## src/rtl/sel_arbiter_pkg.sv

```systemverilog
// rtl/sel_arbiter_pkg.sv - shared constants and types for the four-port selecting arbiter
package sel_arbiter_pkg;

  localparam int NUM_PORTS = 4;
  localparam int OUT_W     = 5;

  typedef logic [1:0]           src_t;
  typedef logic [NUM_PORTS-1:0] port_vec_t;

endpackage

```

## src/rtl/sel_arbiter_rr_pick.sv

```systemverilog
// rtl/sel_arbiter_rr_pick.sv - combinational winner selection, round-robin or fixed priority
module rr_pick
  import sel_arbiter_pkg::*;
#(
  parameter int FIXED_PRIO = 0
) (
  input  port_vec_t valid_i,
  input  src_t      last_i,
  output port_vec_t grant_o,
  output src_t      idx_o
);

  logic found;

  // Scan starts just after the previous winner; fixed mode always scans from port 0.
  always_comb begin
    grant_o = '0;
    idx_o   = '0;
    found   = 1'b0;
    for (int k = 0; k < NUM_PORTS; k++) begin
      src_t cand;
      cand = (FIXED_PRIO != 0) ? src_t'(k) : src_t'(last_i + src_t'(k + 1));
      if (!found && valid_i[cand]) begin
        found         = 1'b1;
        grant_o[cand] = 1'b1;
        idx_o         = cand;
      end
    end
  end

endmodule

```

## src/rtl/sel_arbiter.sv

```systemverilog
// rtl/sel_arbiter.sv - four-port arbiter merging mixed-width inputs into one registered 5-bit signed stream
module sel_arbiter
  import sel_arbiter_pkg::*;
#(
  parameter int FIXED_PRIO = 0
) (
  input  logic                    clk,
  input  logic                    rst_n,

  input  logic                    in0_valid,
  input  logic [1:0]              in0_data,
  output logic                    in0_ready,

  input  logic                    in1_valid,
  input  logic [3:0]              in1_data,
  output logic                    in1_ready,

  input  logic                    in2_valid,
  input  logic signed [3:0]       in2_data,
  output logic                    in2_ready,

  input  logic                    in3_valid,
  input  logic signed [3:0]       in3_data,
  output logic                    in3_ready,

  output logic                    out_valid,
  input  logic                    out_ready,
  output logic signed [OUT_W-1:0] out_data,
  output logic [1:0]              out_src
);

  port_vec_t                in_valid;
  port_vec_t                grant;
  src_t                     win_idx;
  logic                     can_load;
  logic                     accept;

  logic                     out_valid_q;
  logic signed [OUT_W-1:0]  out_data_q;
  logic signed [OUT_W-1:0]  out_data_d;
  src_t                     out_src_q;
  src_t                     last_q;

  assign in_valid = {in3_valid, in2_valid, in1_valid, in0_valid};

  rr_pick #(
    .FIXED_PRIO (FIXED_PRIO)
  ) u_pick (
    .valid_i (in_valid),
    .last_i  (last_q),
    .grant_o (grant),
    .idx_o   (win_idx)
  );

  // Readies are gated by rst_n so they drop the instant reset asserts.
  assign can_load  = !out_valid_q || out_ready;
  assign accept    = rst_n && can_load && (|in_valid);

  assign in0_ready = accept && grant[0];
  assign in1_ready = accept && grant[1];
  assign in2_ready = accept && grant[2];
  assign in3_ready = accept && grant[3];

  always_comb begin
    out_data_d = '0;
    case (win_idx)
      2'd0:    out_data_d = {3'b000, in0_data};
      2'd1:    out_data_d = {1'b0, in1_data};
      2'd2:    out_data_d = {in2_data[3], in2_data};
      default: out_data_d = {in3_data[3], in3_data};
    endcase
  end

  // last resets to the top index so port 0 is first in line after reset.
  always_ff @(posedge clk or negedge rst_n) begin
    if (!rst_n) begin
      out_valid_q <= 1'b0;
      out_data_q  <= '0;
      out_src_q   <= '0;
      last_q      <= src_t'(NUM_PORTS - 1);
    end else if (accept) begin
      out_valid_q <= 1'b1;
      out_data_q  <= out_data_d;
      out_src_q   <= win_idx;
      last_q      <= win_idx;
    end else if (out_ready) begin
      out_valid_q <= 1'b0;
    end
  end

  assign out_valid = out_valid_q;
  assign out_data  = out_data_q;
  assign out_src   = out_src_q;

endmodule

```

## config.mk

```make
export PLATFORM = ihp-sg13g2
export DESIGN_NAME = sel_arbiter
export DESIGN_NICKNAME = d
export VERILOG_FILES = /design/src/rtl/sel_arbiter_pkg.sv /design/src/rtl/sel_arbiter_rr_pick.sv /design/src/rtl/sel_arbiter.sv
export SDC_FILE = /design/constraint.sdc
export NUM_CORES = 1
export LEC_CHECK = 0
export BUFFER_PORTS_ARGS = -buffer_cell sg13g2_buf_1
export CAP_MARGIN = 20
export CELL_PAD_IN_SITES_DETAIL_PLACEMENT = 0
export CELL_PAD_IN_SITES_GLOBAL_PLACEMENT = 2
export CORE_UTILIZATION = 29
export DETAILED_ROUTE_END_ITERATION = 16
export HOLD_SLACK_MARGIN = 0.06
export MAX_ROUTING_LAYER = Metal4
export PLACE_DENSITY = 0.86
export SETUP_SLACK_MARGIN = 0.2
export SLEW_MARGIN = 20
export SYNTH_ARGS = -nofsm -noshare
export SYNTH_HDL_FRONTEND = slang
export SYNTH_SLANG_ARGS = --single-unit
```

## constraint.sdc

```tcl
create_clock -name clk -period 1.6 [get_ports clk]
set_input_delay 0.4 -clock clk [delete_from_list [all_inputs] [get_ports clk]]
set_output_delay 0.4 -clock clk [all_outputs]
set_load 0.005 [all_outputs]
```

# Word-level counts from Yosys, hierarchy flattened
# Index checks and enable logic that the tools add are counted.
[word_totals]
reg_bits = 10
latchBits = 0
ram_bits = 0
mem_bits_ro = 0
output_inout_bits = 12
word_cells = 71
mem_count = 0
[classes]
add_sub_neg = 3
mul = 0
n_div = 0
magnitude_cmp = 8
eq_ne = 2
n_shift = 0
muxes = 30
bitwise_logic = 3
reduce_logical = 21
[ops]
columns = ["op", "count"]
rows = [
  ["4-bit 2-to-1 mux", 4],
  ["5-bit case mux with 3 select lines", 1],
  ["1-bit logical AND", 13],
  ["1-bit 2-to-1 mux", 13],
  ["2-bit by 3-bit less-than comparator with 1-bit output (second input constant)", 4],
  ["4-bit OR", 3],
  ["1-bit binary-select mux with 2-bit select", 4],
  ["1-bit demux with 2-bit select", 4],
  ["2-bit by 1-bit greater-or-equal comparator with 1-bit output (second input constant)", 4],
  ["2-bit 2-to-1 mux", 4],
  ["2-bit adder (second input constant)", 2],
  ["1-bit logical NOT", 4],
  ["4-bit OR reduction", 1],
  ["2-bit by 1-bit adder with 2-bit output (second input constant)", 1],
  ["2-bit by 1-bit equality test with 1-bit output (second input constant)", 1],
  ["2-bit equality test (second input constant)", 1],
  ["2-bit logical NOT", 1],
  ["2-bit nonzero test", 1],
  ["1-bit logical OR", 1],
]

# Depth between registers and ports, before layout
# Gate-level depths: netlist of the first run.
[depth]
word_depth = 15
ltp_mapped = 7
mapped_depth_nobuf = 5

# Hierarchy
# From an unflattened synthesis of the first run, not the netlist that was laid out.
[unflattened]
hier_cells = 85
hier_area_um2 = 1315.4
[modules_own_cells]
columns = ["mod", "instances", "cells_per_inst", "area_each_um2", "seq_area_each_um2"]
rows = [
  ["sel_arbiter", 1, 48, 985.2, 489.9],
  ["rr_pick", 1, 37, 330.2, 0.0],
]

# Least setup slack after synthesis of the first run
# No wires, ideal clock.
[synth_path]
path_type = "input-to-output"
from = "in in3_valid"
to = "out in3_ready"
arrival_time_ps = 967
path_slack_ps = 233
path_stages = 4
cell_sequence = "nor2b_2 a21o_1 a221oi_1 nor2_1"
[synth_via]
elab_chain_cells = 13
[synth_rtl]
columns = ["element", "line", "source"]
rows = [
  ["from (decl)", "sel_arbiter.sv:22", "input logic in3_valid,"],
  ["1-bit binary-select mux with 2-bit select", "sel_arbiter_rr_pick.sv:23", "if (!found && valid_i[cand]) begin"],
  ["1-bit 2-to-1 mux (not written as such)", "sel_arbiter_rr_pick.sv:23", ""],
  ["1-bit 2-to-1 mux", "sel_arbiter_rr_pick.sv:23", ""],
  ["1-bit logical NOT", "sel_arbiter_rr_pick.sv:23", ""],
  ["1-bit logical AND", "sel_arbiter_rr_pick.sv:23", ""],
  ["1-bit 2-to-1 mux", "sel_arbiter_rr_pick.sv:23", ""],
  ["1-bit logical NOT", "sel_arbiter_rr_pick.sv:23", ""],
  ["1-bit logical AND", "sel_arbiter_rr_pick.sv:23", ""],
  ["1-bit 2-to-1 mux", "sel_arbiter_rr_pick.sv:23", ""],
  ["1-bit logical NOT", "sel_arbiter_rr_pick.sv:23", ""],
  ["1-bit logical AND", "sel_arbiter_rr_pick.sv:23", ""],
  ["4-bit 2-to-1 mux", "sel_arbiter_rr_pick.sv:23", ""],
  ["1-bit logical AND *", "sel_arbiter.sv:62", "assign in3_ready = accept && grant[3];"],
  ["to (decl)", "sel_arbiter.sv:24", "output logic in3_ready,"],
]
# Mark *: on every way between the ends. The rest lies on a longest branch, timed or not. The select of a mux whose other input is x is not followed.

# Final worst setup path of the first run
[layout_path]
from = "in in1_valid"
to = "out in2_ready"
[layout_via]
elab_chain_cells = 13
[layout_rtl]
columns = ["element", "line", "source"]
rows = [
  ["from (decl)", "sel_arbiter.sv:14", "input logic in1_valid,"],
  ["1-bit binary-select mux with 2-bit select", "sel_arbiter_rr_pick.sv:23", ""],
  ["1-bit 2-to-1 mux (not written as such)", "sel_arbiter_rr_pick.sv:23", ""],
  ["1-bit 2-to-1 mux", "sel_arbiter_rr_pick.sv:23", ""],
  ["1-bit logical NOT", "sel_arbiter_rr_pick.sv:23", ""],
  ["1-bit logical AND", "sel_arbiter_rr_pick.sv:23", ""],
  ["1-bit 2-to-1 mux", "sel_arbiter_rr_pick.sv:23", ""],
  ["1-bit logical NOT", "sel_arbiter_rr_pick.sv:23", ""],
  ["1-bit logical AND", "sel_arbiter_rr_pick.sv:23", ""],
  ["1-bit 2-to-1 mux", "sel_arbiter_rr_pick.sv:23", ""],
  ["1-bit logical NOT", "sel_arbiter_rr_pick.sv:23", ""],
  ["1-bit logical AND", "sel_arbiter_rr_pick.sv:23", ""],
  ["4-bit 2-to-1 mux", "sel_arbiter_rr_pick.sv:23", ""],
  ["1-bit logical AND *", "sel_arbiter.sv:61", "assign in2_ready = accept && grant[2];"],
  ["to (decl)", "sel_arbiter.sv:20", "output logic in2_ready,"],
]
# Marked as above.

==> out/results.txt, run 1 <==
The flow ran to the end, and the final reports show no timing, DRC or antenna violations. The longest clock path from root to sink contains 2 buffers. For the final database, setup skew stands at 0.00714 ns.

The fraction of layout instances using a drive strength above 1 was 0.182; the pin count of the biggest net entering global routing was 9. After clock tree synthesis, the clock-pin slew on the worst setup and hold paths is 0.05 ns. In the post-synthesis netlist, the biggest area contributors are sg13g2_dfrbpq_1 (39%), sg13g2_mux2_1 (8.6%), sg13g2_inv_1 (6.4%). Counting every instance in the synthesized netlist gives 86. The tools report the total count of max-transition violations in the final report as 0. The max-fanout violation count was 0; the largest fanout of any net on the critical path was 7. The synthesized design contains 10 register bits.

Setup repair after global routing could not meet its margin everywhere. The finished cells cover 1820 µm². The final antenna-violating net count came out at 0. The worst hold path passes through 2 cells. The number of sinks driven by the clock tree came out at 10.

For the worst setup path, the data arrival time is 1.09 ns. The die is 101 µm tall. The portion of total power attributed to sequential cells is 0.560.

The logs give 33 for the number of I/O pins and 1 for the count of yosys warnings during synthesis. For the achievable clock frequency, the log shows 0.672 GHz. The switching share of total power works out to 0.244. The number of antenna violations at the first check in global routing was 0; the shortest period the worst path allows was 1.49 ns. Dividing the detail-routed via count by the number of cells gives 5.36. The depth of the worst register-to-register path came out at 7. The logs give 0.327 for the combinational share of power and 0.609 for the routability congestion estimate from global placement.

The floorplan has 17 rows. The mux contribution to synthesized area is 0.0856, and the final wirelength is 3080 µm. The worst-skew pair later-pin latency was 0.16 ns. The synthesized area divided by synthesized cell count works out to 14.8 µm². In this run the cell area of the synthesized design comes to 1270 µm².

Detailed placement finished with a half-perimeter wire length of 2380 µm. The final cycle utilization of the critical path came out at 0.930. The normalized max-slew margin was 0.911; the static leakage was 161 nW. Internal power comes to 0.590 mW. TritonCTS built the clock tree. The largest voltage drop on the vdd net was 3.82 mV; the routed wire length per instance was 21.5 µm. Counting distinct cell types in the post-synthesis netlist gives 25. Net switching power figure: 0.190 mW. Summed over all layers, the global routing overflow is 0. Excluding fillers, the count of instances in the completed layout stands at 143.

The number of inserted diodes is 0, and the combined global-route utilization of all metal layers is 0.0559. The tools report the violation count after the first detailed-routing iteration as 46. The CTS H-tree depth was 1. The relative contribution of the clock network to total power is 0.114. The length of the first detailed-routing pass in iterations is 4, and the share of the synthesized area in the top cell type is 0.385. The die boundary width is 101 µm. At the pin with the least slew margin, the transition time is 0.222 ns.

The sequential element share of the synthesized area was 0.385. The number of global-route vias before repair was 731. Max-capacitance violation count: 0.

After detailed routing, the number of remaining DRC violations is 0. The start-to-end type of the worst setup path was in2out. The total power density per cell area is 429 nW/µm², and the area of placed instances is 1500 µm². Cell taking the most area after synthesis: sg13g2_dfrbpq_1. The routed layout has 767 vias. The starting density of the core was 0.301. The worst hold path belongs to the class reg2reg. The root buffer cell was sg13g2_buf_2. The first global-routing pass estimated 4560 µm of wire. Type of element capturing the critical path: an output pin.

The number of nets in the finished design came out at 166. The final count of hold timing violations was 0. The library cell used most frequently in the layout, excluding fill and tap cells, is sg13g2_buf_1.

The nature of the critical path startpoint is a primary input. The number of nets handed over by synthesis was 107. The count of buffers inserted at the top-level ports was 32. For the total number of tap cells, the log shows 0. The required time of the critical path was 1.20 ns.

The fraction of the mapped netlist area in simple logic gates was 0.208. By area, the combinational part of the netlist is dominated by simple AND/OR/NAND/NOR gates. The library cells used most frequently in the layout, excluding fill and tap cells, are sg13g2_buf_1 (44), sg13g2_inv_1 (15), sg13g2_buf_2 (11). After detailed placement, the design holds a cell count of 124. Setup violations remaining at the end of the flow were counted as 0.

From synthesis to final layout, the design area changed by 42.8%. The total die area is 10200 µm². For the area of the core region, the log shows 4230 µm². Area share of xor/xnor cells in the synthesized design: 0. Compound-gate portion of the synthesized area: 0.190. Accumulated negative setup slack: 0 ns.

In this run, CTS created clock tree buffers numbering 3. The completed layout was analyzed and its total power is 0.780 mW.
## worst paths after layout
path	startpoint	to	slack, ns
setup / recovery	in1_valid	in2_ready	0.11
max in group asynchronous	rst_n	out_data[4]$_DFFE_PN0P_	0.75
setup reg to reg	last_q[1]$_DFFE_PN1P_	out_data[1]$_DFFE_PN0P_	0.30
hold reg to reg	out_src[0]$_DFFE_PN0P_	out_src[0]$_DFFE_PN0P_	0.29
hold / removal	out_src[0]$_DFFE_PN0P_	out_src[0]$_DFFE_PN0P_	0.29
min in group asynchronous	rst_n	out_data[0]$_DFFE_PN0P_	0.65
## synth_stat cells, drive strengths merged
library cell	n
a21o	4
a21oi	7
a221oi	4
a22oi	3
and2	2
and3	2
buf	5
dfrbpq	10
inv	15
mux2	6
nand2	5
nand2b	3
nand3	1
nand3b	1
nand4	2
nor2	4
nor2b	4
o21ai	4
or2	3
or4	1
## power by group through the flow
stage	sequential, mW	clock, mW	combinational (mW)
2_1_floorplan	0.435	0	0.149
3_3_place_gp	0.440	0	0.203
3_5_place_dp	0.441	0	0.207
4_1_cts	0.437	0.0908	0.238
5_1_grt	0.442	0.101	0.286
6_report	0.436	0.0888	0.255
## kinds of logic (layout without fill, tap and decap cells)
family	after synthesis	after routing
buf+inv	20	77
compound gates	22	22
mux	6	6
flops	10	10
simple gates	28	28
## critical path, stage by stage
cell and delay, ns:
sg13g2_buf_2 0.09, sg13g2_nand2b_1 0.09, sg13g2_nand4_1 0.11, sg13g2_buf_2 0.11, sg13g2_nand2_2 0.03, sg13g2_or2_1 0.12, sg13g2_nor2_2 0.04, sg13g2_buf_2 0.09
## repair_timing
item	in CTS	in global routing
setup buffers	9	7
hold buffers	0	0
pin swaps	6	6
endpoints found under the setup margin	6	7
gates resized for setup	16	8
## metrics by stage
stage	util	setup slack, ns	hold slack, ns
3_3_place_gp	0.355	0.0320	0.273
4_1_cts	0.405	0.104	0.297
5_1_grt	0.430	0.0551	0.324
6_report	0.430	0.112	0.293
3_5_place_dp	0.355	-0.0203	0.280
2_1_floorplan	-	0.233	0.270
## state kept, by name, summed over array words and instances (netlist names)
name / count
out_data: 5
out_src: 2
out_valid: 1
last_q: 2
## final cells by class
type                    instances  area, µm²
clock buffers                   3       27.2
fillers                       268       2410
inverters                      15       81.6
multi-input cells              56        633
flip-flops and latches         10        492
repair buffers                 59        582
## metal layers
metal | vias to the layer above | wire length, µm | track usage
Metal1 | 413 | - | -
Metal4 | 0 | 162 | 0
Metal3 | 20 | 1170 | 0.0515
Metal5 | - | 0 | -
Metal2 | 334 | 1750 | 0.118
No activity file was read; power rests on OpenSTA's default activity.
==> run 2, diff against run 1 <==
- SETUP_SLACK_MARGIN: 0.2 -> unset
==> run 2 against run 1 <==
  * Maximum frequency decreased by 3.3%
  * First-iteration DRC count decreased by 20%
  * Combinational power decreased by 13%
  * Flip-flop and latch count unchanged
  * Worst setup slack got worse by 0.050 ns
  * Critical endpoint unchanged
  * Largest power group unchanged
  * Highest routed layer unchanged
==> out/results.txt, run 2 (same netlist as run 1, synthesis figures left out) <==
The post-detailed-placement half-perimeter wirelength was 2380 µm (unchanged); the starting density of the core was 0.301 (unchanged). The run gives 1500 µm² (unchanged) as the area of placed instances. For hold timing, the worst endpoint is out_src[0]$_DFFE_PN0P_. For the achievable clock frequency, the log shows 0.650 GHz (-3.3%). Number of buffers added to fix hold violations after cts: 0 (unchanged). The required time of the critical path is 1.20 ns (about the same). The total number of tap cells was 0 (unchanged); the actual transition at the worst max-transition pin was 0.243 ns (+0.0204 ns). For the routed length on Metal4, the log shows 14 µm (-91%). The die outline height works out to 101 µm (unchanged). The most frequent cell on the critical path is sg13g2_buf_2. The area of the core region came out at 4230 µm² (unchanged). Broken down by cell family, the worst path's largest delay share belongs to simple AND/OR/NAND/NOR gates.

For the total vias in the final route, the log shows 701 (-8.6%). The worst register-to-register path ends at out_data[0]$_DFFE_PN0P_. The flop-to-flop setup slack came out at 0.21 ns (-0.09 ns). The routed wire length per instance was 21.6 µm (+0.25%); the highest cell delay on the worst timing path was 0.14 ns (+0.02 ns). The routed via count divided by cell count came out at 5.35 (-0.23%). The logs give 0.609 (unchanged) for the routability congestion estimate from global placement and 2 (unchanged) for the number of buffers on the longest clock path.

In the layout the commonest cells are sg13g2_buf_1 (42), sg13g2_inv_1 (15), sg13g2_dfrbpq_1 (10). The number of setup violations in the final report was 0 (unchanged). The number of antenna violations at the first check in global routing was 0 (unchanged). The number of global-route vias before repair came out at 693 (-5.2%). The tools report the largest voltage drop on the vdd net as 5.37 mV (+40%).

Nature of the critical path startpoint: a primary input. The area growth from synthesis to layout is 24.1%. The tools report the pin count of the biggest net entering global routing as 9 (unchanged). The clock transition at the registers of the reported paths works out to 0.05 ns (about the same). Traced cell by cell, the critical path runs through buf_2 -> buf_1 -> nand3b_1 -> nand4_1 -> buf_2 -> nand2_2 -> or2_1 -> nor2_1 -> buf_2. The path category of the worst min-delay check is reg2reg.

The wire length the detailed router placed on Metal2 came out at 1740 µm (-0.40%). The static leakage was 170 nW (+6.1%). Start-to-end type of the worst setup path: in2out.

Cell area after layout: 1580 µm² (-13%). The largest individual stage delay along the critical path comes from the cell sg13g2_or2_1. The total power is 0.744 mW (-4.6%). The normalized max-slew margin is 0.903 (-0.00814), and the depth of the worst hold-timing path is 2 (unchanged). The final wirelength is 2820 µm (-8.2%).

For the number of standard cells in the layout, taps in and fillers out, the log shows 131 (-8.4%). Number of placed cells counting well taps: 124 (unchanged). The total count of max-transition violations in the final report was 0 (unchanged).

The critical path buffer and inverter count was 4 (+1); the endpoint arrival time on the critical path was 1.14 ns (+0.05 ns). The library cell used most frequently in the layout, excluding fill and tap cells, is sg13g2_buf_1. The global-route wire length before repair is 4330 µm (-5.0%), and the global route total overflow is 0 (unchanged).

The flip-flop count of the largest register, all copies and words added was 5 (unchanged); the final count of hold timing violations was 0 (unchanged). The logs give 17 (unchanged) for the row count and 0.374 (-0.0562) for the final design utilization. The tools report the root buffer cell as sg13g2_buf_2.

The largest fanout of any net on the critical path was 5 (-2). The startpoint identified for the worst hold timing path is out_src[0]$_DFFE_PN0P_. The logs give 0.16 ns (about the same) for the worst-skew pair later-pin latency and 33 (unchanged) for the number of I/O pins. The accumulated negative setup slack was 0 ns (unchanged). The final cycle utilization of the critical path works out to 0.961 (+0.0314). The total power density per cell area is 471 nW/µm² (+9.8%). The shortest period the worst path allows was 1.54 ns (+0.0502 ns). The run gives 154 (-7.2%) as the number of nets in the finished design. The depth of the worst register-to-register path works out to 6 (-1). The total length of routed Metal3 wires came out at 1070 µm (-8.4%).

The flow ran to the end, and the final reports show no timing, DRC or antenna violations. Number of buffers added by the clock tree synthesis step: 3 (unchanged). The CTS H-tree depth is 1 (unchanged), and the number of inserted diodes is 0 (unchanged). Total die area: 10200 µm² (unchanged). Violation count after the first detailed-routing iteration: 37 (-20%). In this run the critical register-to-register path is launched from last_q[1]$_DFFE_PN1P_. The max-fanout violation count was 0 (unchanged); the number of sinks driven by the clock tree was 10 (unchanged). The fraction of layout instances using a drive strength above 1 is 0.0916 (-0.0902). The die boundary width was 101 µm (unchanged); the max-capacitance violation count was 0 (unchanged). The count of buffers inserted at the top-level ports is 32 (unchanged), and the final antenna-violating net count is 0 (unchanged).

The combined global-route utilization of all metal layers is 0.0529 (-0.00295). The run gives 0.00617 ns (-0.000971 ns) as the clock skew. STA classifies the critical path endpoint as an output pin. TritonCTS built the clock tree. For the length of the first detailed-routing pass in iterations, the log shows 4 (unchanged). The tools report the remaining design rule violation count as 0 (unchanged).
run 2: repair_timing:
item,in CTS,in global routing
resized for setup,1,4
pin swaps,1,4
endpoints found under the setup margin,1,4
setup buffers,0,4
gates cloned,0,0
run 2: power by group:
part           switching (mW)  internal [mW]
clock network          0.0507         0.0373
registers              0.0257          0.409
logic                   0.107          0.114
total                   0.184          0.560
run 2: worst max path at each step:
| stage | startpoint | end | slack [ns] | depth (start not counted) |
|---|---|---|---|---|
| after global routing | in1_valid | in2_ready | -0.01 | 7 |
| after detailed placement | in1_valid | in1_ready | -0.02 | 6 |
| after CTS | in1_valid | in0_ready | -0.003 | 6 |
| final | in3_valid | in2_ready | 0.06 | 9 |
| after global placement | in3_valid | out_data[0]$_DFFE_PN0P_ | 0.03 | 7 |
| after floorplan | in3_valid | in3_ready | 0.23 | 4 |
run 2: area by class of cell:
cell class                 instances  area [µm²]
inverter                          15        81.6
timing repair buffer              47         356
clock buffer                       3        27.2
fill                             286        2650
multi-input combinational         56         624
sequential                        10         490
run 2: metrics by stage:
stage	setup WS (ns)	hold slack, ns
after floorplan	0.233	0.270
after global placement	0.0320	0.273
after detailed placement	-0.0203	0.280
after CTS	-0.00336	0.297
after global routing	-0.0137	0.324
final	0.0621	0.293
run 2: worst min-delay path, stage by stage, from the launching register on:
cell and delay (ns):
sg13g2_dfrbpq_1 0.18, sg13g2_inv_1 0.03, sg13g2_a21oi_1 0.05
run 2: metal layers:
| layer | track usage | share of wire | up-vias |
|---|---|---|---|
| Metal5 | - | 0 | - |
| Metal4 | 0 | 0.0050 | 0 |
| Metal3 | 0.0498 | 0.38 | 9 |
| Metal2 | 0.110 | 0.62 | 303 |
| Metal1 | - | - | 389 |
==> run 3, diff against run 2 <==
- CORE_UTILIZATION: 29 -> 30
- GPL_TIMING_DRIVEN: unset -> 0
- SYNTH_HIERARCHICAL: unset -> 1
==> run 3 against run 2 <==
  * Wire length is 0.35% lower
  * Combinational power is 28% higher
  * Via count is 7.7% lower
  * Synthesized cell count is 1.2% lower
  * Clock power is 2% lower
  * Final cell count is 5.3% lower
  * Flip-flop and latch count stayed put
  * Die area hardly changed
  * Sequential share of layout area is 0.97 points lower
  * Non-clock buffer count is 7 lower
  * Design area is 3.2% higher
  * Largest cell class unchanged
==> out/results.txt, run 3 <==
The endpoint arrival time on the critical path was 1.11 ns (-0.03 ns). For the number of setup violations in the final report, the log shows 0 (unchanged). The flow ran to the end, and the final reports show no timing, DRC or antenna violations. The standard cell with the maximum stage delay on the critical path was sg13g2_nor4_2.

From synthesis to final layout, the design area changed by 23.9%. Flip-flop count of the largest register, all copies and words added: 5 (unchanged). Die boundary width: 101 µm (about the same).

The tools report the max-capacitance violation count as 0 (unchanged). The final cycle utilization of the critical path was 0.946 (-0.0156). The cell area after layout is 1630 µm² (+3.2%). The number of standard cells in the layout, taps in and fillers out was 124 (-5.3%).

The achievable clock frequency was 0.661 GHz (+1.7%); the worst-skew pair later-pin latency was 0.16 ns (about the same). The run gives 2810 µm (-0.35%) as the final wirelength. The sequential element share of the synthesized area is 0.372 (-0.0128). The number of antenna violations at the first check in global routing was 0 (unchanged). The post-synthesis net count is 106 (-0.93%).

The number of nets in the finished design came out at 147 (-4.5%). The run gives 0.0553 (+0.00239) as the combined global-route utilization of all metal layers. The logs give 2.30 mV (-57%) for the largest voltage drop on the vdd net and 0 (unchanged) for the final antenna-violating net count. The count of buffers inserted at the top-level ports came out at 32 (unchanged). In this run the most critical hold path is launched from out_data[4]$_DFFE_PN0P_. The routed wire length per instance was 22.7 µm (+5.3%). The shortest period the worst path allows was 1.51 ns (-0.0250 ns); the layout filler cell count was 293 (+2.4%).

Violation count after the first detailed-routing iteration: 25 (-32%). STA classifies the critical path endpoint as an output pin. The root buffer cell chosen for the clock tree is sg13g2_buf_2. The logs give 0 (unchanged) for the number of inserted diodes and 4540 µm (+5.0%) for the global-route wire length before repair. Actual transition at the worst max-transition pin: 0.199 ns (-0.0437 ns). The static leakage was 166 nW (-2.5%); the clock skew was 0.00743 ns (+0.00126 ns). The count of yosys warnings during synthesis is 4 (+3). The total power density per cell area is 498 nW/µm² (+5.8%). Largest fanout of any net on the critical path: 8 (+3).

The run gives 0 (unchanged) as the global route total overflow. The path category of the worst min-delay check was reg2reg. Row count: 17 (unchanged). The worst register-to-register path begins at last_q[1]$_DFFE_PN1P_. The synthesis-stage register bit count came out at 10 (unchanged). Most frequent cell on the critical path: sg13g2_buf_1. The total die area came out at 10200 µm² (about the same). The summed instance area of the synthesized netlist is 1320 µm² (+3.4%). The routed via count divided by cell count works out to 5.22 (-2.5%). The number of buffers added by the clock tree synthesis step was 3 (unchanged); the area of placed instances was 1580 µm² (+5.2%). Number of sinks driven by the clock tree: 10 (unchanged).

In the layout the commonest cells are sg13g2_buf_1 (33), sg13g2_o21ai_1 (11), sg13g2_dfrbpq_1 (10). The worst setup path is launched from a primary input. Total count of max-transition violations in the final report: 0 (unchanged). The required time of the critical path was 1.20 ns (about the same).

Tracing the worst setup path back leads to its startpoint at in3_valid. The run gives 121 (-2.4%) as the number of placed cells counting well taps. After synthesis, the cell types taking the most area are sg13g2_dfrbpq_1 (37%), sg13g2_mux2_1 (9.7%), sg13g2_o21ai_1 (7.6%). The start-to-end type of the worst setup path is in2out. The tools report the post-detailed-placement half-perimeter wirelength as 2410 µm (+1.1%). Starting density of the core: 0.311 (+0.0103).

The tools report the number of library cell types mapped by synthesis as 22 (-12%). Summed over all instances, the cell type with the most area after synthesis is sg13g2_dfrbpq_1. The number of buffers on the longest clock path is 2 (unchanged).

The cell family contributing the most delay on the critical path is simple AND/OR/NAND/NOR gates. The total vias in the final route came out at 647 (-7.7%). The tools report the post-synthesis instance total as 85 (-1.2%). The clock transition at the registers of the reported paths was 0.06 ns (about the same); the pin count of the biggest net entering global routing was 9 (unchanged). Fraction of layout instances using a drive strength above 1: 0.105 (+0.0132). Normalized max-slew margin: 0.921 (+0.0174). Number of I/O pins: 33 (unchanged).

TritonCTS built the clock tree. For the length of the first detailed-routing pass in iterations, the log shows 3 (-1). Leading cell type in the layout, fill and taps excluded: sg13g2_buf_1.

The die outline height was 101 µm (about the same); the share of the synthesized area in the top cell type was 0.372 (-0.0128). For the total number of tap cells, the log shows 0 (unchanged). The highest cell delay on the worst timing path came out at 0.23 ns (+0.09 ns). The final count of hold timing violations was 0 (unchanged). The commonest cells after synthesis are sg13g2_o21ai_1 (11), sg13g2_dfrbpq_1 (10), sg13g2_inv_1 (9). The remaining design rule violation count came out at 0 (unchanged). Walking the worst path, the cells encountered are buf_1 -> nor4_2 -> nor3_2 -> buf_8 -> and2_1 -> buf_1.

CTS H-tree depth: 1 (unchanged). sg13g2_o21ai_1 is the most common cell in the netlist. The run gives 4230 µm² (unchanged) as the area of the core region. For the number of global-route vias before repair, the log shows 686 (-1.0%). The flip-flop cell with the highest count after synthesis was sg13g2_dfrbpq_1.

The tools report the max-fanout violation count as 0 (unchanged). The synthesized area divided by synthesized cell count was 15.5 µm² (+4.6%); the routability congestion estimate from global placement was 0.572 (-6.1%). Setup repair after global routing left no endpoint under its margin. The critical path buffer and inverter count came out at 3 (-1).
==> run 3: per-stage QoR <==
| step | total power [mW] | TNS (ns) | utilization | hold WS (ns) | setup WS (ns) |
|---|---|---|---|---|---|
| after floorplan | 0.639 | 0 | - | 0.270 | 0.323 |
| after global placement | 0.722 | -0.583 | 0.366 | 0.272 | -0.148 |
| after detailed placement | 0.733 | -0.576 | 0.373 | 0.281 | -0.148 |
| after CTS | 0.818 | 0 | 0.380 | 0.299 | 0.00830 |
| after global routing | 0.869 | 0 | 0.386 | 0.314 | 0.00518 |
| final | 0.812 | 0 | 0.386 | 0.294 | 0.0871 |
==> run 3: worst paths after layout <==
kind,to,slack [ns],depth (start not counted)
max in group asynchronous,out_data[1]$_DFFE_PN0P_,1.01,2
worst max-delay path,in2_ready,0.09,6
worst min register to register,out_data[4]$_DFFE_PN0P_,0.29,2
worst max register to register,out_data[3]$_DFFE_PN0P_,0.23,11
min in group asynchronous,last_q[0]$_DFFE_PN1P_,0.54,2
worst min-delay path,out_data[4]$_DFFE_PN0P_,0.29,2
==> run 3: layout make-up <==
cell class | instances | area, µm² | share of cell area
multi-input cells | 62 | 706 | 0.433
flip-flops and latches | 10 | 490 | 0.301
repair buffers | 36 | 287 | 0.176
plain buffers | 4 | 70.8 | 0.0434
inverters | 9 | 49.0 | 0.0301
clock buffers | 3 | 27.2 | 0.0167
==> run 3: logic make-up after synthesis <==
group	share of synthesized area
compound gates	0.172
buf+inv	0.0910
flops	0.372
mux	0.154
simple gates	0.210
==> run 3: timing repair <==
item,4_1_cts,5_1_grt
resized for setup,2,4
hold buffers,0,0
pin swaps,0,1
hold endpoints to repair,0,0
endpoints found under the setup margin,4,4
setup buffers,0,0
cloned,0,0
==> run 3: worst reg2reg max path: stages, from the launching register on <==
cell	delay, ns
sg13g2_dfrbpq_1	0.19
sg13g2_inv_1	0.07
sg13g2_buf_8	0.09
sg13g2_buf_2	0.11
sg13g2_nand2b_1	0.09
sg13g2_a21oi_1	0.07
sg13g2_o21ai_1	0.11
sg13g2_buf_4	0.15
sg13g2_mux2_1	0.17
sg13g2_nand2_1	0.06
sg13g2_a21oi_2	0.06
sg13g2_a21o_1	0.10
==> run 3: power breakdown <==
| group | switching [mW] | internal (mW) |
|---|---|---|
| Clock | 0.0493 | 0.0373 |
| Combinational | 0.127 | 0.155 |
| Sequential | 0.0186 | 0.424 |
| Total | 0.195 | 0.617 |
==> run 3: metal layers <==
layer,up-vias,GRT usage,share of wire,wire (µm)
Metal2,264,0.119,0.67,1890
Metal3,2,0.0491,0.32,904
Metal1,381,-,-,-
Metal5,-,-,0,0
Metal4,0,0,0.0057,16
